$ cat config.mk
export PLATFORM = ihp-sg13g2
export DESIGN_NAME = sqrt_seq
export DESIGN_NICKNAME = d
export VERILOG_FILES = /design/src/rtl/sqrt_pkg.sv /design/src/rtl/sqrt_step.sv /design/src/rtl/sqrt_seq.sv
export SDC_FILE = /design/constraint.sdc
export NUM_CORES = 1
export LEC_CHECK = 0
export ABC_AREA = 1
export BUFFER_PORTS_ARGS = -buffer_cell sg13g2_buf_2
export CAP_MARGIN = 20
export CORE_MARGIN = 25
export CORE_UTILIZATION = 35
export CTS_BUF_LIST = sg13g2_buf_16
export CTS_CLUSTER_DIAMETER = 60
export DETAILED_ROUTE_END_ITERATION = 10
export PLACE_DENSITY = 0.54
export SLEW_MARGIN = 30
export SYNTH_ARGS = -nofsm -noshare
export SYNTH_HDL_FRONTEND = slang
export SYNTH_SLANG_ARGS = --single-unit
$ cat constraint.sdc
create_clock -name clk -period 1.6 [get_ports clk]
set_input_delay 0.32 -clock clk [delete_from_list [all_inputs] [get_ports clk]]
set_output_delay 0.32 -clock clk [all_outputs]
set_load 0.01 [all_outputs]
$ cat src/rtl/sqrt_pkg.sv
// rtl/sqrt_pkg.sv - shared state encoding and sizing helper for the sequential square root
package sqrt_pkg;

  typedef enum logic [1:0] {
    IDLE = 2'd0,
    BUSY = 2'd1,
    DONE = 2'd2
  } state_t;

  // Iteration counter must be able to hold the value ITER.
  function automatic int cnt_width(input int iter);
    return (iter < 1) ? 1 : $clog2(iter + 1);
  endfunction

endpackage

$ cat src/rtl/sqrt_step.sv
// rtl/sqrt_step.sv - one combinational restoring square-root digit step
module sqrt_step #(
  parameter int RLEN = 8
) (
  input  logic [RLEN+1:0] rem,
  input  logic [RLEN-1:0] root,
  input  logic [1:0]      pair,
  output logic [RLEN+1:0] rem_next,
  output logic [RLEN-1:0] root_next
);

  logic [RLEN+3:0] s;
  logic [RLEN+3:0] b;
  logic            c;

  assign s = {rem, pair};
  assign b = {2'b00, root, 2'b01};
  assign c = (s >= b);

  // A successful subtract leaves a remainder <= 2*root, so the low RLEN+2 bits hold it exactly.
  assign rem_next  = c ? (s[RLEN+1:0] - b[RLEN+1:0]) : s[RLEN+1:0];
  assign root_next = {root[RLEN-2:0], c};

endmodule

$ cat src/rtl/sqrt_seq.sv
// rtl/sqrt_seq.sv - sequential integer square root, STEPS root bits per clock, valid/ready handshake
module sqrt_seq
  import sqrt_pkg::*;
#(
  parameter int LEN   = 16,
  parameter int STEPS = 1
) (
  input  logic             clk,
  input  logic             rst,
  input  logic             in_valid,
  output logic             in_ready,
  input  logic [LEN-1:0]   X,
  output logic             out_valid,
  input  logic             out_ready,
  output logic [LEN/2-1:0] Y,
  output logic [LEN/2:0]   R,
  output logic             exact
);

  localparam int RLEN = LEN / 2;
  localparam int ITER = RLEN / STEPS;
  localparam int CW   = cnt_width(ITER);

  state_t          state;
  logic [LEN-1:0]  x_sh;
  logic [RLEN-1:0] root;
  logic [RLEN+1:0] rem;
  logic [CW-1:0]   cnt;

  logic [RLEN+1:0] rem_c  [STEPS+1];
  logic [RLEN-1:0] root_c [STEPS+1];

  assign rem_c[0]  = rem;
  assign root_c[0] = root;

  // Step j consumes the j-th bit-pair below the MSB of the shift register.
  for (genvar j = 0; j < STEPS; j++) begin : g_step
    sqrt_step #(.RLEN(RLEN)) u_step (
      .rem       (rem_c[j]),
      .root      (root_c[j]),
      .pair      (x_sh[LEN-1-2*j -: 2]),
      .rem_next  (rem_c[j+1]),
      .root_next (root_c[j+1])
    );
  end

  always_ff @(posedge clk) begin
    if (rst) begin
      state     <= IDLE;
      in_ready  <= 1'b1;
      out_valid <= 1'b0;
      Y         <= '0;
      R         <= '0;
      exact     <= 1'b0;
      x_sh      <= '0;
      root      <= '0;
      rem       <= '0;
      cnt       <= '0;
    end else begin
      case (state)
        IDLE: begin
          if (in_valid) begin
            x_sh     <= X;
            root     <= '0;
            rem      <= '0;
            cnt      <= '0;
            in_ready <= 1'b0;
            state    <= BUSY;
          end
        end
        BUSY: begin
          x_sh <= x_sh << (2 * STEPS);
          root <= root_c[STEPS];
          rem  <= rem_c[STEPS];
          cnt  <= cnt + 1'b1;
          if (cnt == CW'(ITER - 1)) begin
            Y         <= root_c[STEPS];
            R         <= rem_c[STEPS][RLEN:0];
            exact     <= (rem_c[STEPS] == '0);
            out_valid <= 1'b1;
            state     <= DONE;
          end
        end
        DONE: begin
          if (out_ready) begin
            out_valid <= 1'b0;
            in_ready  <= 1'b1;
            state     <= IDLE;
          end
        end
        default: state <= IDLE;
      endcase
    end
  end

endmodule

==> results by group, run 1 <==
Power and ir drop
  – Pwr Total: between 5 and 6 mW
  – Clock power share: between 30% and 40%
  – Flop pwr share: approximately two fifths
  – Comb power frac: 24.2%
  – Power Dens Cells: 748 mW/mm2
  – Int Pwr: approximately 4.3 mW
  – NetSw: approximately 1.4 mW
  – Maximum vdd drop: about 8.8 mV
  – Sw Share: 24.3%
  – Leak: 548 nW

Run status
  – Status: finished with violations
  – Failing checks: fanout limit

Placed design
  – Routability congestion estimate from global placement: 0.482
  – PortBufs: 39
  – Post-DP HPWL: 8340 um

Setup path
  – Slowest cell delay on critical path: 0.19 ns
  – Critical path class: reg -> reg
  – Crit path max fanout: 5
  – WP data arrival: around 1.7 ns
  – Slowest CP cell: dfrbpq_2
  – WP data required: around 1.7 ns
  – Crit. End Element: register
  – Most frequent CP cell: nand2_2
  – Worst setup SP type: register
  – Crit path cell chain: buf_1 > nand2b_2 > nand3_1 > nand2_2 > nand2_2 > nand2_2 > nand3_1 > nand2_2 > nand3_1 > nand2_2 > buf_8 > nand2_1 > nand2_1 > nand3_1 > nor2_1 > nand2_1 > a21oi_2

CTS
  – CTS tree: done
  – H-tree lvl count: 4
  – Root Buffer: buf_16
  – Clk sinks: 60
  – Cts bufs inserted: 17
  – Max Buffers Root-to-Sink: 2
  – Worst skew pair latency: ~0.21 ns
  – Clock Pin Slew Worst Setup and Hold Paths: approximately 0.02 ns

Yosys
  – Synth Instances: 389
  – Yosys reg bits: 60
  – Netlist cell types: 23
  – Seq/Total Area, Yosys: roughly half
  – Yosys warns: 1
  – Mapped cell area: roughly 0.0057 mm2
  – Syn avg cell area: 14.7 um2

Timing
  – Share of the clock period used by the worst path: between 90 and 100%
  – Tmin final: 1.56 ns
  – Final Hold Fails: 0
  – Slew Limit Headroom: between 80% and 90%
  – Clock Skew: 0.00640 ns
  – Hold Slack: just under 0.3 ns
  – Actual slew at the worst max-slew pin: roughly 0.43 ns
  – Max-fanout violation count: 1
  – RSZ-0062 raised after global routing: true
  – Final Max Slew Viols: 0
  – Finish-stage setup viols: 0
  – Max Clock Freq: 643 MHz

Detailed routing
  – Length of routed Metal4 wiring: around 110 um
  – Metal3 wire length: ~5200 um
  – Avg Vias per Cell: between 5 and 6
  – Total wire length: 10,900 um
  – DRC: 0
  – Antenna-violating nets left: 0
  – Iter 0 DRT Violations: roughly 120
  – Metal2 WL: 5540 um
  – Vias post-DR: 2,792
  – DR WL/cell: approximately 20 um
  – Router iterations before antenna repair: 4

Finish
  – Commonest non-fill, non-tap cell in the layout: a21oi_1
  – P&R area growth vs syn: 33.7%
  – Seq. cell area: just under 0.003 mm2
  – Most frequent cells in the layout: a21oi_1, nand2_1, tiehi, dfrbpq_1, buf_1
  – Fillcell total: 984
  – Final nets: between 500 and 600
  – Multi-input gate area: about 0.0025 mm2
  – Layout cell share with drive strength beyond 1: 15.2%
  – Antenna Cells: 0

Global route
  – Vias in the first global route: approximately 2,900
  – Overflow left after global routing: 0
  – Largest net degree at the start of global routing: 17
  – Initial antenna violation count: 0
  – Global Route Usage Sum: approximately 5%
  – First-pass GRT wire length: 17,400 um

Die
  – I/O Pins: 40
  – Tap cells: 0
  – DIE AREA: roughly 0.032 mm2
  – Row Count: 33
  – Core ar.: 0.0159 mm2
  – Die height: approximately 180 um
  – Initial Utilization: ~36%
  – Die extent in x: between 150 and 200 um

Hold path
  – Hold Crit Class: reg -> reg

Flow run
  – Max-cap violations: 0
==> synth_stat cells, drive strengths merged <==
library cell   n  area share, %
o21ai         29            4.6
inv           30            2.9
nor4           2           0.38
nor3           9            1.4
a22oi          8            1.5
buf           21            3.0
nand2b        11            1.8
xnor2          8            2.0
tiehi          1           0.13
nand3         20            3.2
xor2           1           0.25
a21oi         66             11
nor2b         17            2.7
dfrbpq        60             51
nand3b         1           0.22
nand2         71            9.5
nor2          33            4.2
and3           1           0.22
==> per-stage QoR <==
stage               std cells  worst slack (ns)  TNS (ns)  instance area, um2  utilization, %
detailed placement        513            0.0173         0                6690            42.1
global route              547           -0.0731    -0.125                7640            48.2
floorplan                 448            0.0858         0                6140               -
global placement          513            0.0488         0                6690            42.1
finish                    547            0.0443         0                7640            48.2
CTS                       534           0.00341         0                7480            47.1
==> cell families (layout without fill, tap and decap cells) <==
group / after synthesis / count (layout) / synth area share, %
buf+inv: 51 / 150 / 5.84
simple gates: 165 / 165 / 23.6
flops: 60 / 60 / 51.4
compound gates: 103 / 103 / 16.7
xor+xnor: 9 / 9 / 2.29
other cells: 1 / 60 / 0.127
==> final timing paths <==
path                                start   endpoint  depth (start not counted)  slack (ns)
worst max register to register    root[0]      exact                         17        0.04
worst min register to register  out_valid  out_valid                          2        0.29
worst max-delay path              root[0]      exact                         17        0.04
worst min-delay path            out_valid  out_valid                          2        0.29
==> worst max-delay path: cells and delay by family (launching register included) <==
family	cells	cell delay [ns]
buffers and inverters	2	0.17
AO/OA/AOI/OAI	1	0.06
AND/OR/NAND/NOR	14	1.02
flip-flops	1	0.19
==> layer usage <==
| metal | share of wire (%) | global-route usage [%] | vias up |
|---|---|---|---|
| Metal4 | 0.99 | 0 | 0 |
| Metal3 | 48 | 8.65 | 13 |
| Metal2 | 51 | 11.4 | 1192 |
| Metal5 | 0 | 0 | - |
| Metal1 | - | - | 1587 |
==> final cells by class <==
type                    instances  share of cell area, %
flip-flops and latches         60                   38.5
repair buffers                 99                   10.8
clock buffers                  17                   10.1
clock inverters                 4                  0.285
tie cells                      60                   5.70
inverters                      30                   2.23
multi-input cells             277                   32.3
==> state kept, by name, indices dropped and copies added (netlist names) <==
signal and count:
x_sh 16, rem 10, R 9, Y 8
root 8, cnt 4, state 2, exact 1
in_ready 1, out_valid 1
==> repair_timing <==
action | in CTS | in global routing
gates resized for setup | 0 | 18
hold buffers | 0 | 0
hold endpoints to repair | 0 | 0
setup endpoints to repair | 0 | 11
setup buffers | 0 | 13
==> power by group through the flow <==
stage / combinational, mW / clock, mW / sequential (mW)
floorplan: 0.813 / 0 / 2.23
global placement: 1.15 / 0 / 2.24
detailed placement: 1.15 / 0 / 2.24
CTS: 1.16 / 2.14 / 2.22
global route: 1.54 / 2.21 / 2.23
finish: 1.38 / 2.10 / 2.22
(Power assumes the default switching activity.)
==> inputs of run 2 (changes only) <==
--- a/config.mk
+++ b/config.mk
@@ -13,6 +13,7 @@
 export CTS_BUF_LIST = sg13g2_buf_16
 export CTS_CLUSTER_DIAMETER = 60
 export DETAILED_ROUTE_END_ITERATION = 10
+export MAX_ROUTING_LAYER = Metal4
 export PLACE_DENSITY = 0.54
 export SLEW_MARGIN = 30
 export SYNTH_ARGS = -nofsm -noshare
==> run 2 against run 1 <==
  * The run still ends with fanout limit unresolved
  * Clock-buffer cell count unchanged
  * Worst hold slack barely moved
  * First-iteration DRC count is 6.1% higher
  * Clock power about the same
  * Flip-flop and latch count unchanged
  * Combinational power about the same
  * Cell count unchanged
  * Sequential share of layout area unchanged
  * Via count fell by 0.18%
  * Maximum frequency up 0.77%
  * Critical path type unchanged
  * Largest cell class unchanged
  * Highest routed layer unchanged
==> results by group, run 2 (synthesized netlist as in run 1, its figures left out) <==
Timing
  – Actual slew at the worst max-slew pin: 0.433 ns (was 0.425 ns)
  – Share of the clock period used by the worst path: 96.5% (was 97.2%)
  – RSZ-0062 raised after global routing: true (unchanged)
  – Final Hold Fails: 0 (unchanged)
  – Final Max Slew Viols: 0 (unchanged)
  – Max-fanout violation count: 1 (unchanged)
  – Max Clock Freq: 648 MHz (was 643 MHz)
  – Hold Slack: 0.294 ns (about the same)
  – Tmin final: 1.54 ns (was 1.56 ns)
  – Final setup margin: 0.0562 ns (was 0.0443 ns)
  – Clock Skew: 0.00594 ns (was 0.00640 ns)
  – Slew Limit Headroom: 82.7% (was 83.0%)
  – Finish-stage setup viols: 0 (unchanged)

CTS
  – CTS tree: done (unchanged)
  – H-tree lvl count: 4 (unchanged)
  – Worst skew pair latency: 0.21 ns (about the same)
  – Clock Pin Slew Worst Setup and Hold Paths: 0.02 ns (about the same)
  – Cts bufs inserted: 17 (unchanged)
  – Hold buffer count at cts: 0 (unchanged)
  – Max Buffers Root-to-Sink: 2 (unchanged)
  – Root Buffer: buf_16 (unchanged)
  – Clk sinks: 60 (unchanged)

Power and ir drop
  – Maximum vdd drop: 8.79 mV (about the same)
  – Leak: 548 nW (unchanged)
  – Pwr Total: 5.72 mW (was 5.71 mW)
  – Power Dens Cells: 748 mW/mm2 (about the same)

Finish
  – Seq. cell area: 0.00294 mm2 (unchanged)
  – P&R area growth vs syn: 33.7% (unchanged)
  – Fin util: 48.2% (unchanged)
  – Register with the most flip-flops: x_sh (unchanged)
  – Multi-input gate area: 0.00247 mm2 (unchanged)
  – Antenna Cells: 0 (unchanged)
  – Final nets: 565 (unchanged)
  – Largest register FFs: 16 (unchanged)
  – Fillcell total: 984 (unchanged)
  – Final Cell Area: 0.00764 mm2 (unchanged)
  – Commonest non-fill, non-tap cell in the layout: a21oi_1 (unchanged)
  – Most frequent cells in the layout: a21oi_1, nand2_1, tiehi, dfrbpq_1, buf_1 (unchanged)
  – Largest regs: x_sh (16), rem (10), R (9) (unchanged)
  – Layout cell share with drive strength beyond 1: 15.2% (unchanged)

Global route
  – Vias in the first global route: 2,955 (was 2,938)
  – First-pass GRT wire length: 17,400 um (about the same)
  – Overflow left after global routing: 0 (unchanged)
  – Initial antenna violation count: 0 (unchanged)
  – Global Route Usage Sum: 6.85% (was 4.94%)
  – Largest net degree at the start of global routing: 17 (unchanged)
  – GR Util Metal2: 11.4% (unchanged)
  – GR Layer Usage Metal3: 8.62% (was 8.65%)
  – Busiest layer in global routing: Metal2 (unchanged)
  – Metal4 Use GR: 0% (unchanged)

Setup path
  – Critical path class: reg -> reg (unchanged)
  – WP data arrival: 1.63 ns (was 1.65 ns)
  – Cells on worst reg2reg path: 17 (unchanged)
  – R2r startpoint: root[0] (unchanged)
  – Worst setup SP type: register (unchanged)
  – WP data required: 1.69 ns (about the same)
  – Critical R2R Capture: exact (unchanged)
  – Crit. End Element: register (unchanged)
  – Crit path max fanout: 5 (unchanged)
  – R2R Setup Slk: 0.06 ns (was 0.04 ns)

Run status
  – Failing checks: fanout limit (unchanged)
  – Status: finished with violations (unchanged)

Hold path
  – Hold Crit Class: reg -> reg (unchanged)
  – Hold wc startpoint: out_valid (unchanged)
  – Worst Hold Depth: 2 (unchanged)
  – Hold Path Sink: out_valid (unchanged)

Die
  – Initial Utilization: 36.0% (unchanged)
  – Core ar.: 0.0159 mm2 (unchanged)
  – DIE AREA: 0.0316 mm2 (unchanged)
  – Row Count: 33 (unchanged)
  – Tap cells: 0 (unchanged)
  – I/O Pins: 40 (unchanged)
  – Die extent in x: 178 um (unchanged)
  – Die height: 178 um (unchanged)

Flow run
  – Max-cap violations: 0 (unchanged)

Detailed routing
  – Avg Vias per Cell: 5.10 (about the same)
  – Total wire length: 10,900 um (about the same)
  – DR WL/cell: 19.9 um (about the same)
  – DRC: 0 (unchanged)
  – Router iterations before antenna repair: 4 (unchanged)
  – Antenna-violating nets left: 0 (unchanged)
  – Iter 0 DRT Violations: 122 (was 115)
  – Vias post-DR: 2,787 (was 2,792)

Placed design
  – Post-DP HPWL: 8340 um (unchanged)
  – Post-Place Cell Area: 0.00669 mm2 (unchanged)
  – Placement Setup Slack: 0.0173 ns (unchanged)
  – Routability congestion estimate from global placement: 0.593 (was 0.482)
  – PortBufs: 39 (unchanged)
[run 2: cell counts in the layout (fill, tap and decap cells not counted)]
Identical to the previous run, type by type.
[run 2: timing repair]
action	in CTS	in global routing
setup buffers	0	13
gates resized for setup	0	18
endpoints found under the setup margin	0	11
[run 2: cell type report]
type / count / share of cell area (%)
clock buffers: 17 / 10.1
clock inverters: 4 / 0.285
inverters: 30 / 2.23
multi-input cells: 277 / 32.3
flip-flops and latches: 60 / 38.5
tie cells: 60 / 5.70
repair buffers: 99 / 10.8
[run 2: per-stage QoR]
| step | setup TNS [ns] | cells |
|---|---|---|
| floorplan | 0 | 448 |
| global placement | 0 | 513 |
| detailed placement | 0 | 513 |
| CTS | 0 | 534 |
| global route | -0.126 | 547 |
| finish | 0 | 547 |
[run 2: how the worst max path moves through the flow]
| stage | startpoint | endpoint | slack (ns) |
|---|---|---|---|
| after floorplan | root[0] | exact | 0.09 |
| after global placement | rem[0] | exact | 0.05 |
| after detailed placement | rem[0] | exact | 0.02 |
| after CTS | root[0] | exact | 0.003 |
| after global routing | root[0] | exact | -0.07 |
| final | root[0] | exact | 0.06 |
[run 2: worst max-delay path: stages, from the launching register on]
cell and delay (ns):
dfrbpq_2 0.19, buf_1 0.08, nand2b_2 0.05, nand3_1 0.10, nand2_2 0.05, nand2_2 0.05, nand2_2 0.03, nand3_1 0.11
nand2_2 0.06, nand3_1 0.12, nand2_2 0.08, buf_8 0.09, nand2_1 0.06, nand2_1 0.06, nand3_1 0.09, nor2_1 0.07
nand2_1 0.07, a21oi_2 0.06
[run 2: layer usage]
layer   vias up  routed length (um)
Metal5        -                   0
Metal4        0                  89
Metal3       13                5230
Metal2     1187                5550
Metal1     1587                   -
[run 2: power by group]
group / switching, mW / internal, mW
logic: 0.770 / 0.615
registers: 0.0519 / 2.17
clock network: 0.572 / 1.54
==> inputs of run 3 (changes only) <==
--- a/config.mk
+++ b/config.mk
@@ -8,6 +8,7 @@
 export ABC_AREA = 1
 export BUFFER_PORTS_ARGS = -buffer_cell sg13g2_buf_2
 export CAP_MARGIN = 20
+export CORE_ASPECT_RATIO = 1.25
 export CORE_MARGIN = 25
 export CORE_UTILIZATION = 35
 export CTS_BUF_LIST = sg13g2_buf_16
==> constraint.sdc (replaced) <==
create_clock -name clk -period 1.6 [get_ports clk]
set_input_delay 0.08 -clock clk [delete_from_list [all_inputs] [get_ports clk]]
set_output_delay 0.08 -clock clk [all_outputs]
set_load 0.01 [all_outputs]
==> run 3 against run 2 <==
  * The run still ends with fanout limit unresolved
  * Cell count grew 0.37%
  * Final area increased by 0.50%
  * Maximum frequency grew 0.55%
  * Worst hold slack got worse by 0.25 ns
  * Combinational power hardly changed
  * Global-route usage grew 0.28 points
  * Via count rose by 3.5%
  * First-iteration DRC count rose by 27%
  * Critical path depth stayed put
  * Core utilization is 0.11 points higher
  * Sequential share of layout area decreased by 0.17 points
  * Wire length grew 5.6%
  * Critical path type unchanged
  * Critical endpoint unchanged
==> results by group, run 3 (synthesized netlist as in run 1, its figures left out) <==
Run status
  – Status: finished with violations (unchanged)
  – Failing checks: fanout limit (unchanged)

CTS
  – Hold buffer count at cts: 0 (unchanged)
  – CTS tree: done (unchanged)
  – H-tree lvl count: 4 (unchanged)
  – Clk sinks: 60 (unchanged)
  – Max Buffers Root-to-Sink: 2 (unchanged)
  – Clock Pin Slew Worst Setup and Hold Paths: 0.02 ns (about the same)
  – Worst skew pair latency: 0.21 ns (about the same)
  – Root Buffer: buf_16 (unchanged)
  – Cts bufs inserted: 17 (unchanged)

Setup path
  – WP data arrival: 1.62 ns (was 1.63 ns)
  – Cells on worst reg2reg path: 17 (unchanged)
  – Crit. End Element: register (unchanged)
  – Critical R2R Capture: exact (unchanged)
  – Worst setup SP type: register (unchanged)
  – R2R Setup Slk: 0.06 ns (about the same)
  – Worst setup endpoint: exact (unchanged)
  – R2r startpoint: rem[0] (was root[0])
  – Crit path max fanout: 4 (was 5)
  – CP startpoint: rem[0] (was root[0])
  – Critical path class: reg -> reg (unchanged)
  – WP data required: 1.68 ns (was 1.69 ns)

Finish
  – Multi-input gate area: 0.00249 mm2 (was 0.00247 mm2)
  – Antenna Cells: 0 (unchanged)
  – Most frequent cells in the layout: a21oi_1, tiehi, dfrbpq_1, nand2_1, buf_1 (was a21oi_1, nand2_1, tiehi, dfrbpq_1, buf_1)
  – Fin util: 48.3% (was 48.2%)
  – Layout cell share with drive strength beyond 1: 16.8% (was 15.2%)
  – Largest regs: x_sh (16), rem (10), R (9) (unchanged)
  – Commonest non-fill, non-tap cell in the layout: a21oi_1 (unchanged)
  – Seq. cell area: 0.00294 mm2 (about the same)
  – Largest register FFs: 16 (unchanged)
  – Final nets: 567 (was 565)
  – Register with the most flip-flops: x_sh (unchanged)
  – Fillcell total: 995 (was 984)
  – P&R area growth vs syn: 34.3% (was 33.7%)

Detailed routing
  – DR WL/cell: 20.9 um (was 19.9 um)
  – Total wire length: 11,500 um (was 10,900 um)
  – Vias post-DR: 2,885 (was 2,787)
  – DRC: 0 (unchanged)
  – Length of routed Metal4 wiring: 372 um (was 89 um)
  – Iter 0 DRT Violations: 155 (was 122)
  – Metal3 wire length: 4810 um (was 5230 um)
  – Metal2 WL: 6300 um (was 5550 um)
  – Avg Vias per Cell: 5.26 (was 5.10)
  – Router iterations before antenna repair: 4 (unchanged)
  – Antenna-violating nets left: 0 (unchanged)

Global route
  – First-pass GRT wire length: 17,900 um (was 17,400 um)
  – Global Route Usage Sum: 7.13% (was 6.85%)
  – Largest net degree at the start of global routing: 17 (unchanged)
  – Vias in the first global route: 2,926 (was 2,955)
  – Overflow left after global routing: 0 (unchanged)
  – Initial antenna violation count: 0 (unchanged)

Timing
  – Tmin final: 1.54 ns (about the same)
  – Max-fanout violation count: 1 (unchanged)
  – Hold Slack: 0.0465 ns (was 0.294 ns)
  – Clock Skew: 0.00632 ns (was 0.00594 ns)
  – Final Max Slew Viols: 0 (unchanged)
  – Slew Limit Headroom: 84.4% (was 82.7%)
  – Final Hold Fails: 0 (unchanged)
  – Max Clock Freq: 651 MHz (was 648 MHz)
  – RSZ-0062 raised after global routing: true (unchanged)
  – Finish-stage setup viols: 0 (unchanged)
  – Share of the clock period used by the worst path: 96.0% (was 96.5%)
  – Actual slew at the worst max-slew pin: 0.390 ns (was 0.433 ns)

Power and ir drop
  – Int Pwr: 4.33 mW (was 4.32 mW)
  – Clock power share: 36.5% (was 36.9%)
  – NetSw: 1.40 mW (was 1.39 mW)
  – Comb power frac: 24.6% (was 24.2%)
  – Flop pwr share: 38.9% (about the same)
  – Maximum vdd drop: 14.8 mV (was 8.79 mV)
  – Sw Share: 24.4% (about the same)
  – Power Dens Cells: 746 mW/mm2 (was 748 mW/mm2)
  – Leak: 548 nW (about the same)

Die
  – I/O Pins: 40 (unchanged)
  – Row Count: 37 (was 33)
  – Die extent in x: 164 um (was 178 um)
  – Initial Utilization: 35.9% (was 36.0%)
  – DIE AREA: 0.0317 mm2 (was 0.0316 mm2)
  – Core ar.: 0.0159 mm2 (about the same)
  – Die height: 193 um (was 178 um)
  – Tap cells: 0 (unchanged)

Placed design
  – PortBufs: 39 (unchanged)
  – Post-DP HPWL: 8880 um (was 8340 um)
  – Routability congestion estimate from global placement: 0.597 (was 0.593)

Hold path
  – Hold wc startpoint: rst (was out_valid)
  – Hold Crit Class: in -> reg (was reg -> reg)

Flow run
  – Max-cap violations: 0 (unchanged)
run 3: cell types whose count changed in the layout (fill, tap and decap cells not counted):
cell	change
nand2_1	-4
nand2_2	+4
buf_2	+3
a21oi_1	-1
a21oi_2	+1
buf_1	-1
dfrbpq_1	-1
dfrbpq_2	+1
inv_2	+1
inv_4	-1
run 3: final cells by class:
class / count / share of cell area [%]
Sequential cell: 60 / 38.4
Clock inverter: 4 / 0.284
Multi-Input combinational cell: 277 / 32.4
Tie cell: 60 / 5.67
Clock buffer: 17 / 10.0
Timing Repair Buffer: 101 / 11.0
Inverter: 30 / 2.17
run 3: how the worst min path moves through the flow:
stage,end,slack [ns],depth (start not counted)
5_1_grt,Y[1],0.05,2
3_3_place_gp,Y[3],0.26,2
3_5_place_dp,Y[1],0.27,2
6_report,Y[2],0.05,2
4_1_cts,Y[2],0.03,2
2_1_floorplan,x_sh[0],0.22,2
run 3: metrics by stage:
step | cells | setup TNS (ns) | setup slack, ns | power [mW] | instance area, um2
2_1_floorplan | 448 | 0 | 0.0858 | 3.04 | 6140
3_3_place_gp | 514 | 0 | 0.00987 | 3.38 | 6700
3_5_place_dp | 514 | -0.00809 | -0.00442 | 3.39 | 6700
4_1_cts | 536 | 0 | 0.0251 | 5.52 | 7500
5_1_grt | 549 | -0.238 | -0.0563 | 6.00 | 7680
6_report | 549 | 0 | 0.0647 | 5.73 | 7680
run 3: per-layer routing:
metal | global-route usage, % | share of wire [%] | vias up
Metal1 | - | - | 1601
Metal2 | 13.3 | 55 | 1234
Metal3 | 7.84 | 42 | 50
Metal4 | 0 | 3.2 | 0
Metal5 | - | 0 | -
run 3: power by group through the flow:
stage | sequential (mW) | clock, mW | combinational (mW)
floorplan | 2.23 | 0 | 0.813
global placement | 2.24 | 0 | 1.14
detailed placement | 2.24 | 0 | 1.15
CTS | 2.23 | 2.13 | 1.16
global route | 2.24 | 2.20 | 1.56
finish | 2.23 | 2.09 | 1.41
run 3: worst max-delay path, stage by stage (launching register included):
cell	delay, ns
dfrbpq_2	0.21
nand2_2	0.07
nand2_2	0.05
nand3_1	0.10
nand2_2	0.05
nand2_2	0.05
nand2_2	0.04
nand3_1	0.10
nand2_2	0.06
nand3_1	0.12
nand2_2	0.09
buf_8	0.09
nand2_2	0.05
nand2_2	0.04
nand3_1	0.12
nor2_2	0.07
nand2_2	0.06
a21oi_2	0.05
run 3: repair_timing:
action / in CTS / in global routing
resized for setup: 1 / 21
endpoints found under the setup margin: 2 / 8
pin swaps: 0 / 11
setup buffers: 1 / 13
gates cloned: 0 / 0
